[config.mk]
export PLATFORM = asap7
export DESIGN_NAME = shiftreg_sequencer_flat
export DESIGN_NICKNAME = d
export VERILOG_FILES = /design/src/rtl/shiftreg_sequencer_if.sv /design/src/rtl/shiftreg_sequencer.sv /design/src/flat_wrapper.sv
export SDC_FILE = /design/constraint.sdc
export NUM_CORES = 1
export LEC_CHECK = 0
export BUFFER_PORTS_ARGS = -buffer_cell BUFx2_ASAP7_75t_R
export CORE_MARGIN = 0.75
export CORE_UTILIZATION = 50
export CORNER = BC
export DETAILED_ROUTE_END_ITERATION = 8
export PLACE_DENSITY = 0.76
export SYNTH_ARGS = -nofsm -noshare
export SYNTH_HDL_FRONTEND = slang
export SYNTH_SLANG_ARGS = --single-unit
[constraint.sdc]
# times in ps, capacitances in fF
create_clock -name clk_i -period 203 [get_ports clk_i]
set_input_delay 40.6 -clock clk_i [delete_from_list [all_inputs] [get_ports clk_i]]
set_output_delay 40.6 -clock clk_i [all_outputs]
set_load 3 [all_outputs]
[src/rtl/shiftreg_sequencer_if.sv]
// shiftreg_sequencer_if: command handshake between a requester and the shift register sequencer
interface shiftreg_sequencer_if #(
    parameter int DATASIZE = 8,
    parameter int CNTSIZE  = $clog2(DATASIZE) + 1
);
    logic                cmd_valid_i;
    logic                cmd_ready_o;
    logic                cmd_load_i;
    logic [DATASIZE-1:0] cmd_value_i;
    logic                cmd_dir_i;
    logic [CNTSIZE-1:0]  cmd_count_i;
    logic [DATASIZE-1:0] cmd_fill_i;
    logic                abort_i;
    modport master (
        output cmd_valid_i, cmd_load_i, cmd_value_i, cmd_dir_i, cmd_count_i, cmd_fill_i, abort_i,
        input  cmd_ready_o
    );
    modport slave (
        input  cmd_valid_i, cmd_load_i, cmd_value_i, cmd_dir_i, cmd_count_i, cmd_fill_i, abort_i,
        output cmd_ready_o
    );
endinterface

[src/rtl/shiftreg_sequencer.sv]
// shiftreg_sequencer: turns load/shift commands into cycle-by-cycle mode and serial-in drive for a 4-mode shift register
module shiftreg_sequencer #(
    parameter int DATASIZE = 8,
    parameter int CNTSIZE  = $clog2(DATASIZE) + 1
) (
    input  logic                clk_i,
    input  logic                rst_n_i,
    shiftreg_sequencer_if.slave cmd,
    output logic [1:0]          mode_o,
    output logic [DATASIZE-1:0] load_value_o,
    output logic                ser_in_msb_o,
    output logic                ser_in_lsb_o,
    output logic                busy_o,
    output logic                done_o
);
    typedef enum logic [1:0] {S_IDLE, S_LOAD, S_SHIFT, S_DONE} state_t;
    state_t              r_state;
    state_t              w_next;
    logic [DATASIZE-1:0] r_value;
    logic [DATASIZE-1:0] r_fill;
    logic                r_dir;
    logic [CNTSIZE-1:0]  r_count;
    logic [CNTSIZE-1:0]  r_k;
    logic [CNTSIZE-1:0]  w_count;
    logic [DATASIZE-1:0] w_fill_shifted;
    logic                w_fill_bit;
    logic                w_accept;
    logic                w_last;
    assign w_count        = (cmd.cmd_count_i > CNTSIZE'(DATASIZE)) ? CNTSIZE'(DATASIZE) : cmd.cmd_count_i;
    assign w_accept       = (r_state == S_IDLE) && cmd.cmd_valid_i;
    assign w_last         = (r_k + CNTSIZE'(1)) == r_count;
    assign w_fill_shifted = r_fill >> r_k;
    assign w_fill_bit     = w_fill_shifted[0];
    always_ff @(posedge clk_i or negedge rst_n_i) begin
        if (!rst_n_i)
            r_state <= S_IDLE;
        else
            r_state <= w_next;
    end
    always_ff @(posedge clk_i or negedge rst_n_i) begin
        if (!rst_n_i) begin
            r_value <= '0;
            r_fill  <= '0;
            r_dir   <= 1'b0;
            r_count <= '0;
            r_k     <= '0;
        end else if (w_accept) begin
            r_value <= cmd.cmd_value_i;
            r_fill  <= cmd.cmd_fill_i;
            r_dir   <= cmd.cmd_dir_i;
            r_count <= w_count;
            r_k     <= '0;
        end else if (r_state == S_SHIFT) begin
            r_k     <= r_k + CNTSIZE'(1);
        end
    end
    // abort is only honoured while the register is being driven
    always_comb begin
        w_next = r_state;
        case (r_state)
            S_IDLE:  w_next = !cmd.cmd_valid_i ? S_IDLE :
                              cmd.cmd_load_i ? S_LOAD : (w_count != '0) ? S_SHIFT : S_DONE;
            S_LOAD:  w_next = (cmd.abort_i || r_count == '0) ? S_DONE : S_SHIFT;
            S_SHIFT: w_next = (cmd.abort_i || w_last) ? S_DONE : S_SHIFT;
            default: w_next = S_IDLE;
        endcase
    end
    always_comb begin
        mode_o          = (r_state == S_LOAD) ? 2'b11 :
                          (r_state == S_SHIFT) ? (r_dir ? 2'b10 : 2'b01) : 2'b00;
        load_value_o    = r_value;
        ser_in_msb_o    = (r_state == S_SHIFT) && r_dir && w_fill_bit;
        ser_in_lsb_o    = (r_state == S_SHIFT) && !r_dir && w_fill_bit;
        busy_o          = (r_state == S_LOAD) || (r_state == S_SHIFT);
        done_o          = r_state == S_DONE;
        cmd.cmd_ready_o = r_state == S_IDLE;
    end
endmodule
[src/flat_wrapper.sv]
// flat-port wrapper written by rule: the top's interface ports become plain ports
module shiftreg_sequencer_flat 
#(
    parameter int DATASIZE = 8,
    parameter int CNTSIZE  = $clog2(DATASIZE) + 1
)
  (clk_i, rst_n_i, mode_o, load_value_o, ser_in_msb_o, ser_in_lsb_o, busy_o, done_o, cmd_cmd_valid_i, cmd_cmd_load_i, cmd_cmd_value_i, cmd_cmd_dir_i, cmd_cmd_count_i, cmd_cmd_fill_i, cmd_abort_i, cmd_cmd_ready_o);
  shiftreg_sequencer_if #(.DATASIZE(DATASIZE), .CNTSIZE(CNTSIZE)) cmd_i ();
  input  logic clk_i;
  input  logic rst_n_i;
  output logic [1:0] mode_o;
  output logic [DATASIZE-1:0] load_value_o;
  output logic ser_in_msb_o;
  output logic ser_in_lsb_o;
  output logic busy_o;
  output logic done_o;
  input wire logic [$bits(cmd_i.cmd_valid_i)-1:0] cmd_cmd_valid_i;
  input wire logic [$bits(cmd_i.cmd_load_i)-1:0] cmd_cmd_load_i;
  input wire logic [$bits(cmd_i.cmd_value_i)-1:0] cmd_cmd_value_i;
  input wire logic [$bits(cmd_i.cmd_dir_i)-1:0] cmd_cmd_dir_i;
  input wire logic [$bits(cmd_i.cmd_count_i)-1:0] cmd_cmd_count_i;
  input wire logic [$bits(cmd_i.cmd_fill_i)-1:0] cmd_cmd_fill_i;
  input wire logic [$bits(cmd_i.abort_i)-1:0] cmd_abort_i;
  output wire logic [$bits(cmd_i.cmd_ready_o)-1:0] cmd_cmd_ready_o;
  assign cmd_i.cmd_valid_i = cmd_cmd_valid_i;
  assign cmd_i.cmd_load_i = cmd_cmd_load_i;
  assign cmd_i.cmd_value_i = cmd_cmd_value_i;
  assign cmd_i.cmd_dir_i = cmd_cmd_dir_i;
  assign cmd_i.cmd_count_i = cmd_cmd_count_i;
  assign cmd_i.cmd_fill_i = cmd_cmd_fill_i;
  assign cmd_i.abort_i = cmd_abort_i;
  assign cmd_cmd_ready_o = cmd_i.cmd_ready_o;
  shiftreg_sequencer #(.DATASIZE(DATASIZE), .CNTSIZE(CNTSIZE)) u_core (.clk_i(clk_i), .rst_n_i(rst_n_i), .cmd(cmd_i), .mode_o(mode_o), .load_value_o(load_value_o), .ser_in_msb_o(ser_in_msb_o), .ser_in_lsb_o(ser_in_lsb_o), .busy_o(busy_o), .done_o(done_o));
endmodule
Word-level counts from Yosys, hierarchy flattened
Index checks and enable logic that the tools add are counted.
{ "classes": {"n_addsub": 1, "magnitude_cmp": 1, "n_eq_ne": 4, "shifts": 1, "mux": 12, "reduce_logical": 13} }
{ "op_table": {"columns": ["operator", "count"], "rows": [
  ["4-bit 2-to-1 mux", 3],
  ["2-bit 2-to-1 mux", 5],
  ["8-bit by 4-bit >> shifter with 1-bit output", 1],
  ["2-bit case mux with 3 select lines", 1],
  ["1-bit logical AND", 5],
  ["4-bit by 1-bit adder with 4-bit output (second input constant)", 1],
  ["2-bit == test (second input constant)", 2],
  ["4-bit == test", 1],
  ["4-bit > comparator (second input constant)", 1],
  ["4-bit zero test", 1],
  ["4-bit nonzero test", 1],
  ["1-bit logical OR", 3],
  ["1-bit 2-to-1 mux", 3],
  ["2-bit by 1-bit == test with 1-bit output (second input constant)", 1],
  ["2-bit zero test", 1],
  ["2-bit nonzero test", 1],
  ["1-bit zero test", 1]
]} }
{ "word_totals": {"register_bits": 27, "in_bits": 26, "word_cells": 38} }

Logic depth before layout (Yosys ltp)
Gate-level depths: netlist of the first run.
{ "depth": {"word_depth": 7, "depth_mapped": 6, "mapped_depth_nobuf": 4} }

Worst setup path before layout of the first run
OpenSTA, ideal clock, no wires.
{ "synth_path": {"path_type": "flip-flop to output port", "start": "reg u_core.r_k[0]", "end": "out ser_in_lsb_o", "t_arrival_ps": 144.7, "t_required_ps": 162.4, "setup_slack_ps": 17.7, "path_stages_with_launch": 7, "n_path_buf": 2, "cell_sequence": "DFFASRHQNx1 BUFx6f BUFx6f NAND2x1 OA211x2 OA31x2 AND3x1"} }
{ "synth_between": {"elab_chain_cells": 2} }
{ "synth_lines": {"columns": ["item", "line", "source"], "rows": [
  ["from (decl)", "shiftreg_sequencer.sv:23", "logic [CNTSIZE-1:0] r_k;"],
  ["from (signal assigned)", "shiftreg_sequencer.sv:54", "r_k <= r_k + CNTSIZE'(1);"],
  ["8-bit by 4-bit >> shifter with 1-bit output", "shiftreg_sequencer.sv:32", "assign w_fill_shifted = r_fill >> r_k;"],
  ["1-bit logical AND", "shiftreg_sequencer.sv:73", "ser_in_lsb_o = (r_state == S_SHIFT) && !r_dir && w_fill_bit;"],
  ["to (decl)", "flat_wrapper.sv:14", "output logic ser_in_lsb_o;"]
]} }
Every way passes these cells.

Final worst setup path of the first run
{ "layout_path": {"start": "reg u_core.r_k[0]", "end": "out ser_in_msb_o"} }
{ "layout_between": {"elab_chain_cells": 2} }
{ "layout_lines": {"columns": ["item", "line", "source"], "rows": [
  ["8-bit by 4-bit >> shifter with 1-bit output", "shiftreg_sequencer.sv:32", null],
  ["1-bit logical AND", "shiftreg_sequencer.sv:72", "ser_in_msb_o = (r_state == S_SHIFT) && r_dir && w_fill_bit;"],
  ["to (decl)", "flat_wrapper.sv:13", "output logic ser_in_msb_o;"]
]} }
Every way passes these cells.

==> results of run 1 <==
-- Yosys cell counts (all sizes together), types with 2 or more instances --
cell type and count:
AO21 25, XOR2 2, DFFASRHQN 27, OA21 4, OAI21 2, AND3 8
NOR2 9, OR3 7, AND4 2, OA211 6, AND2 12, INV 22
NOR3 3, XNOR2 2, OR2 3, BUF 9, NAND2 8
-- timing repair --
item,4_1_cts,5_1_grt
endpoints found under the setup margin,4,5
pin swaps,0,1
setup buffers,7,1
gates resized for setup,2,4
-- kinds of logic (layout without fill, tap and decap cells) --
family / after synthesis / count (layout) / share of synthesized area
buffers and inverters: 31 / 80 / 0.0865
DFF: 27 / 27 / 0.471
and+or+nand+nor: 53 / 53 / 0.225
AOI/OAI and AO/OA: 40 / 40 / 0.186
other: 1 / 27 / 0.00201
xor gates and xnor gates: 4 / 4 / 0.0302
-- worst paths after layout --
path,end,cells past startpoint
max,ser_in_msb_o,6
min,u_core.r_count[1]$_DFFE_PN0P_,1
max reg2reg,u_core.load_value_o[0]$_DFFE_PN0P_,6
min reg2reg,u_core.r_k[2]$_DFFE_PN0P_,1
max in group asynchronous,u_core.load_value_o[3]$_DFFE_PN0P_,1
min in group clk_i,u_core.r_fill[2]$_DFFE_PN0P_,2
-- critical path: stages (launching register included) --
cell         delay (ps)
DFFASRHQNx1          47
BUFx6f               17
NAND2x1               6
OA211x2              25
OR3x1                24
AND3x1               15
BUFx3                14
-- report_power, final --
group	internal [mW]	switching, mW	leakage (nW)
Combinational	0.388	0.353	10.1
Sequential	0.333	0.0724	3.07
Clock	0.0539	0.0602	0.359
-- metrics by stage --
step | power, mW | utilization | setup WS, ps | setup TNS (ps) | hold WS [ps]
5_1_grt | 1.31 | 0.658 | -31.9 | -66.0 | 9.52
2_1_floorplan | 0.983 | - | 17.7 | 0 | 23.7
3_5_place_dp | 1.10 | 0.629 | 15.4 | 0 | 46.8
4_1_cts | 1.25 | 0.655 | -24.4 | -48.8 | 11.2
3_3_place_gp | 1.09 | 0.629 | 17.8 | 0 | 47.5
6_report | 1.26 | 0.658 | -25.4 | -50.6 | 10.0
-- flip-flops by register name (all words and copies together), names as in the netlist --
| register | count |
|---|---|
| u_core.load_value_o | 8 |
| u_core.r_fill | 8 |
| u_core.r_count | 4 |
| u_core.r_k | 4 |
| u_core.r_state | 2 |
| u_core.r_dir | 1 |
-- metal layers --
layer | share of wire | routed length, um
M2 | 0.37 | 143
M3 | 0.50 | 193
M4 | 0.078 | 30
M5 | 0.044 | 17
M6 | 0 | 0
M7 | 0 | 0
-- layout make-up --
class / instances / area [sq um] / share of cell area
sequential: 27 / 10.2 / 0.364
multi-input combinational: 97 / 9.59 / 0.341
timing repair buffer: 54 / 4.26 / 0.151
tap: 48 / 1.40 / 0.0498
tie: 27 / 1.18 / 0.0420
inverter: 22 / 0.991 / 0.0353
clock buffer: 4 / 0.452 / 0.0161
==> results.toml, run 1 <==
[synth]
ys_types = 25
synth_area_leaders = "DFFASRHQNx1 47%, AO21x1 10%, AND2x2 4.8%, INVx1 4.4%, NOR2x1 3.6%"
ys_seq_area_frac = 0.471
netlist.top_cell.by_area = "DFFASRHQNx1"
yosysWarnings = 1
synthFlopType = "DFFASRHQNx1"
syn_area_sq_um = 21.8
netlist.area_leader.share = 0.471
synthArstFlopShare = 1.00
synth_area_per_cell_sq_um = 0.139
netlist_instances = 156
yosys_register_bits = 27

[drt]
ant_nets = 0
wl_per_cell_um = 1.37
wirelength_um = 383
num_vias = 1638
drtIter0Drc = 38
viasPerCell = 5.87
firstDrtPassIters = 3
drc = 0

[global_routing]
grt_max_degree = 28
grt_use_m4 = 0.0175
grtUsagem2 = 0.161
grtUsagem3 = 0.162
grt_use_total = 0.0757
grt_pass1_vias = 1588
grt-busiest-layer = "M3"
grt_overflow = 0
grt_pass1_wl_um = 657

[cts]
clock_sinks = 27
cts_tree = "done"
htreeDepth = 1
cts_buffers = 3
path_clk_slew_ps = 32
clock_path_buffers = 2
clk_latency_ps = 37
root_buffer = "BUFx2"
hold_buffers = 0

[worst_setup_path]
worst_setup_path_start_kind = "flip-flop"
timing.rr.start = "u_core.r_state[0]$_DFF_PN0_"
critPathLaunch = "u_core.r_k[0]$_DFFE_PN0P_"
crit_type = "reg -> out"
cp.arrival_ps = 188
crit_path_max_fanout = 9
r2r_setup_slack_ps = 8
endpoint_kind = "primary output"
worstPathRequired_ps = 162

[floorplan]
rows = 24
die-area_sq_um = 65.5
core_sq_um = 42.7
die_w_um = 8.10
ios = 41
start_util = 0.510
die_h_um = 8.10

[final_layout]
drive_above_1_share = 0.390
fin_area_sq_um = 28.1
diodes = 0
layout_common_cells = "39 x BUFx2, 27 x DFFASRHQNx1, 27 x TIEHIx1"
area_delta_synth_final_pct = 29.2
fin_cells = 279
fin_nets = 258
fill_cells = 257
final_common_cell = "BUFx2"

[hold_path]
hold_path_class = "in -> async"

[status]
violations = "negative setup slack"
status = "complete, but fails checks"

[power_and_ir_drop]
ir_drop_uv = 7430
powerDensity_nw_per_um2 = 44900
p_leak_nw = 13.5

[timing]
final.min_clock_period_ps = 228
tightest_slew_ps = 88.8
drv_slew = 0
finalWorstSetupSlack_ps = -25.4
hold_viol = 0
finalSetupViolations = 2
fin_skew_ps = 3.25
period_share = 1.12
fmax_ghz = 4.38
rsz0062_at_grt = "true"
maxSlewHeadroom = 0.723

[place]
place_congestion = 0.505
placed_area_sq_um = 26.9
placed_cells = 267
io_buffers = 40
hpwl_um = 284

[job]
max_cap_viol_count = 0
Power figures use the tool's default switching activity.
==> run 2, diff against run 1 <==
==> constraint.sdc (replaced) <==
# times in ps, capacitances in fF
create_clock -name clk_i -period 203 [get_ports clk_i]
set_input_delay 20.3 -clock clk_i [delete_from_list [all_inputs] [get_ports clk_i]]
set_output_delay 20.3 -clock clk_i [all_outputs]
set_load 3 [all_outputs]
==> run 2 against run 1 <==
  * The flow still finishes with violations (negative setup slack)
  * Sequential share of layout area is 1.0 points lower
  * Count of clock-buffer cells in the layout is 1 lower
  * Combinational power is 3.8% lower
  * Final area up 2.9%
  * Global-route usage is 0.13 points higher
  * Register-to-register slack better by 8 ps
  * Clock skew is 0.60 ps higher
  * Clock power down 23%
==> results.toml, run 2 (synthesis gave the netlist of run 1 again) <==
[drt]
num_vias = 1642
wl_per_cell_um = 1.34
viasPerCell = 5.60
drtIter0Drc = 48
drc = 0
ant_nets = 0
firstDrtPassIters = 2
wirelength_um = 393
drt-m2-wl_um = 138
dr_wl_m4_um = 30
wl_m3_um = 201

[floorplan]
start_util = 0.510
rows = 24
die-area_sq_um = 65.5
die_h_um = 8.10
ios = 41
core_sq_um = 42.7
die_w_um = 8.10

[timing]
drv_slew = 0
maxSlewHeadroom = 0.724
holdWs_ps = 0.715
tightest_slew_ps = 88.2
fin_skew_ps = 3.84
rsz0062_at_grt = "true"
hold_viol = 0
finalSetupTns_ps = -13.4
finalWorstSetupSlack_ps = -6.70
finalSetupViolations = 2
fmax_ghz = 4.77
final.min_clock_period_ps = 210
period_share = 1.03

[final_layout]
fin_area_sq_um = 28.9
diodes = 0
layout_common_cells = "60 x BUFx2, 27 x DFFASRHQNx1, 27 x TIEHIx1"
fill_cells = 258
drive_above_1_share = 0.420
fin_cells = 293
final_common_cell = "BUFx2"
seqCellArea_sq_um = 10.2
multi_input_area_sq_um = 9.65
fin_nets = 272
area_delta_synth_final_pct = 32.9
utilization = 0.677

[worst_setup_path]
worst_setup_path_start_kind = "flip-flop"
worstPathRequired_ps = 183
endpoint_kind = "primary output"
crit_path_max_fanout = 10
cp.arrival_ps = 189
crit_type = "reg -> out"

[place]
io_buffers = 40
post-place-ws_ps = 29.8
placed_area_sq_um = 26.7
place_congestion = 0.493
hpwl_um = 285
placed_cells = 266

[cts]
clk_latency_ps = 38
cts_tree = "done"
clock_sinks = 27
clock_path_buffers = 2
path_clk_slew_ps = 36
cts_buffers = 3
htreeDepth = 1
root_buffer = "BUFx2"

[hold_path]
hold_path_class = "in -> async"

[global_routing]
grt_use_total = 0.0770
grt_pass1_vias = 1582
grt_overflow = 0
grt_pass1_wl_um = 651
grt_max_degree = 28

[power_and_ir_drop]
finalPower_mw = 1.21
p_leak_nw = 13.8
ir_drop_uv = 7990
powerDensity_nw_per_um2 = 41700

[status]
status = "complete, but fails checks"
violations = "negative setup slack"

[job]
max_cap_viol_count = 0
-- run 2: cell count changes in the layout (fill, tap and decap cells not counted) --
cell and change:
INVx4 +1, BUFx12 -1, INVx2 -2, INVx1 +2, BUFx3 -7, NAND2x2 +1, BUFx2 +21, NAND2x1 -1
-- run 2: timing repair --
| action | 4_1_cts | 5_1_grt |
|---|---|---|
| hold buffers | 10 | 9 |
| pin swaps | 4 | 0 |
| endpoints found under the setup margin | 3 | 3 |
| setup buffers | 4 | 0 |
| gates resized for setup | 5 | 1 |
| endpoints found under the hold margin | 36 | 9 |
-- run 2: worst paths after layout --
kind                                                      end  slack [ps]  depth (start not counted)                          startpoint
max reg2reg                u_core.load_value_o[0]$_DFFE_PN0P_          16                          5         u_core.r_state[0]$_DFF_PN0_
max in group asynchronous           u_core.r_k[2]$_DFFE_PN0P_         180                          2                             rst_n_i
min in group clk_i               u_core.r_fill[1]$_DFFE_PN0P_           2                          3                   cmd_cmd_fill_i[1]
min reg2reg                u_core.load_value_o[4]$_DFFE_PN0P_          48                          2  u_core.load_value_o[4]$_DFFE_PN0P_
max                                              ser_in_msb_o          -7                          6           u_core.r_k[0]$_DFFE_PN0P_
min                             u_core.r_count[1]$_DFFE_PN0P_         0.7                          2                             rst_n_i
-- run 2: metal layers --
layer | global-route usage | part of all wire | vias to the layer above
M1 | - | - | 658
M2 | 0.169 | 0.35 | 866
M3 | 0.159 | 0.51 | 88
M4 | 0.0175 | 0.076 | 30
M5 | 0.0290 | 0.056 | 0
M6 | 0 | 0 | 0
M7 | 0 | 0 | -
-- run 2: final cells by class --
| class | count | area share |
|---|---|---|
| clock buffers | 3 | 0.00756 |
| clock inverters | 1 | 0.00303 |
| inverters | 22 | 0.0333 |
| multi-input cells | 97 | 0.334 |
| flip-flops and latches | 27 | 0.354 |
| well taps | 48 | 0.0484 |
| tie cells | 27 | 0.0408 |
| repair buffers | 68 | 0.179 |
-- run 2: report_power, final --
group | total (mW) | internal (mW) | switching [mW] | leakage, nW
combinational | 0.713 | 0.366 | 0.347 | 10.5
clock | 0.0878 | 0.0239 | 0.0638 | 0.196
sequential | 0.406 | 0.333 | 0.0723 | 3.07
-- run 2: critical path: stages, from the launching register on --
cell         delay (ps)
DFFASRHQNx1          48
BUFx6f               18
NAND2x1               8
OA211x2              21
OA31x2               21
AND3x1               18
BUFx3                15
==> run 3, diff against run 2 <==
Settings changed: ABC_AREA from default to 1, CORE_MARGIN 0.75 to 1, CORE_UTILIZATION 50 to 45, PLACE_DENSITY 0.76 to 0.7.
==> run 3 against run 2 <==
  * The run still ends with negative setup slack unresolved
  * Critical path depth unchanged
  * Maximum frequency barely moved
  * Worst setup slack improved by 0.20 ps
  * First-iteration DRC count fell by 54%
  * Sequential power grew 6.4%
  * Area after synthesis rose by 4.7%
  * Clock skew down 0.58 ps
  * Global-route usage decreased by 0.77 points
  * Core utilization is 5.9 points lower
  * Synthesized cell count is 1.9% higher
  * Count of clock-buffer cells in the layout grew 1
  * Critical path type unchanged
==> results.toml, run 3 <==
[synth]
netlist_instances = 159
synthArstFlopShare = 1.00
syn_area_sq_um = 22.8
netlist.top_cell.by_area = "DFFASRHQNx1"
synth_area_per_cell_sq_um = 0.143
ys_seq_area_frac = 0.449
synthFlopType = "DFFASRHQNx1"
synth_area_leaders = "DFFASRHQNx1 45%, NOR2x1 11%, AO21x1 9.6%, OAI21x1 4.1%, INVx1 3.6%"
yosys_register_bits = 27
yosysMostFrequentCell = "NOR2x1"
ys_types = 27
yosysWarnings = 1
synthTopCellsByCount = "28 x NOR2x1, 27 x DFFASRHQNx1, 25 x AO21x1"
netlist.area_leader.share = 0.449

[timing]
finalSetupTns_ps = -12.6
maxSlewHeadroom = 0.732
fmax_ghz = 4.77
tightest_slew_ps = 85.9
final.min_clock_period_ps = 210
period_share = 1.03
finalSetupViolations = 2
hold_viol = 0
finalWorstSetupSlack_ps = -6.51
rsz0062_at_grt = "true"
fin_skew_ps = 3.26
drv_slew = 0

[floorplan]
start_util = 0.459
ios = 41
core_sq_um = 49.7
rows = 26
die_h_um = 9.11
die_w_um = 9.11
die-area_sq_um = 83.0

[cts]
path_clk_slew_ps = 34
cts_buffers = 3
clk_latency_ps = 38
clock_path_buffers = 2
htreeDepth = 1
cts_tree = "done"
root_buffer = "BUFx2"
clock_sinks = 27

[power_and_ir_drop]
p_comb_frac = 0.579
p_leak_nw = 13.9
switchingPower_mw = 0.568
power.internal_mw = 0.735
powerDensity_nw_per_um2 = 42400
sequentialPowerShare = 0.332
switching_share = 0.436
clkPwrFrac = 0.089
ir_drop_uv = 9140

[drt]
ant_nets = 0
wirelength_um = 427
wl_per_cell_um = 1.38
drtIter0Drc = 22
viasPerCell = 5.41
firstDrtPassIters = 2
num_vias = 1678
drc = 0

[status]
violations = "negative setup slack"
status = "complete, but fails checks"

[worst_setup_path]
cp.arrival_ps = 189
worst_setup_path_start_kind = "flip-flop"
worstPathRequired_ps = 183
slowest_delay_ps = 58
path_cells = "BUFx6f > AO21x1 > AOI21x1 > AOI211x1 > NOR3x1 > BUFx3"
crit_type = "reg -> out"
crit_family = "flip-flops"
cp_num_buf_inv = 2
endpoint_kind = "primary output"
crit_path_max_fanout = 5
critPathSlowestCell = "DFFASRHQNx1"

[global_routing]
grt_use_total = 0.0693
grt_pass1_vias = 1734
grt_pass1_wl_um = 716
grt_max_degree = 29
grt_overflow = 0

[place]
post-place-ws_ps = 27.7
hpwl_um = 308
io_buffers = 40
place_congestion = 0.516

[final_layout]
multi_input_area_sq_um = 10.2
final_common_cell = "BUFx2"
drive_above_1_share = 0.368
fin_nets = 285
diodes = 0
area_delta_synth_final_pct = 34.8
seqCellArea_sq_um = 10.2
utilization = 0.618
layout_common_cells = "64 x BUFx2, 28 x NOR2x1, 27 x DFFASRHQNx1, 27 x TIEHIx1, 25 x AO21x1"
fill_cells = 283

[hold_path]
hold_path_class = "in -> async"

[job]
max_cap_viol_count = 0
==> run 3: cell types whose count changed in the layout (fill, tap and decap cells not counted), moves of 4 or more <==
cell     change
AND2x2      -11
AND3x1       -7
AOI21x1      +5
BUFx2        +4
BUFx3        +4
INVx2        +4
NOR2x1      +19
OA211x2      -6
OA21x2       -4
OAI21x1      +6
OR3x1        -7
==> run 3: cell type report <==
type | instances | share of cell area
Inverter | 26 | 0.0428
Sequential cell | 27 | 0.333
Timing Repair Buffer | 76 | 0.190
Multi-Input combinational cell | 98 | 0.332
Tap cell | 52 | 0.0494
Clock buffer | 4 | 0.0147
Tie cell | 27 | 0.0385
==> run 3: cell families after synthesis <==
group	share of synthesized area
simple gates	0.215
other cells	0.00192
buf+inv	0.102
compound gates	0.217
flops	0.449
xor+xnor	0.0147
==> run 3: timing repair <==
| action | 4_1_cts | 5_1_grt |
|---|---|---|
| hold endpoints to repair | 49 | 0 |
| pin swaps | 3 | 1 |
| resized for setup | 4 | 1 |
| setup buffers | 8 | 0 |
| hold buffers | 23 | 0 |
| endpoints found under the setup margin | 3 | 3 |
==> run 3: final timing paths <==
path,depth (start not counted),startpoint,endpoint,slack [ps]
worst min-delay path,2,rst_n_i,u_core.r_count[3]$_DFFE_PN0P_,0.4
max in group asynchronous,2,rst_n_i,u_core.load_value_o[2]$_DFFE_PN0P_,181
worst max register to register,4,u_core.r_state[1]$_DFF_PN0_,u_core.r_fill[5]$_DFFE_PN0P_,18
worst max-delay path,6,u_core.r_k[0]$_DFFE_PN0P_,ser_in_msb_o,-7
min in group clk_i,3,cmd_cmd_dir_i,u_core.r_dir$_DFFE_PN0P_,3
worst min register to register,1,u_core.r_count[3]$_DFFE_PN0P_,u_core.r_count[3]$_DFFE_PN0P_,49
==> run 3: power by group through the flow <==
stage | Sequential [mW] | Combinational [mW] | Clock (mW)
CTS | 0.433 | 0.754 | 0.116
detailed placement | 0.444 | 0.688 | 0
global route | 0.439 | 0.788 | 0.121
global placement | 0.444 | 0.683 | 0
floorplan | 0.422 | 0.605 | 0
finish | 0.432 | 0.755 | 0.116
==> run 3: worst reg2reg max path, stage by stage (launching register included) <==
cell and delay, ps:
DFFASRHQNx1 50, BUFx3 18, AND3x1 32, BUFx3 37, AO21x2 35
==> run 3: per-layer routing <==
layer  vias to the layer above  GRT usage  routed length (um)
M2                         889      0.134                 148
M5                           0     0.0285                  23
M7                           -          0                   0
M4                          27     0.0308                  43
M6                           0          0                   0
M3                          82      0.145                 212
M1                         680          -                   -
==> run 3: through the flow <==
stage,cells,hold slack [ps],instance area [sq um],total power [mW]
4_1_cts,310,2.28,30.7,1.30
6_report,310,0.362,30.7,1.30
3_3_place_gp,275,35.0,27.8,1.13
3_5_place_dp,275,35.1,27.8,1.13
5_1_grt,310,0.728,30.7,1.35
2_1_floorplan,185,3.40,23.9,1.03
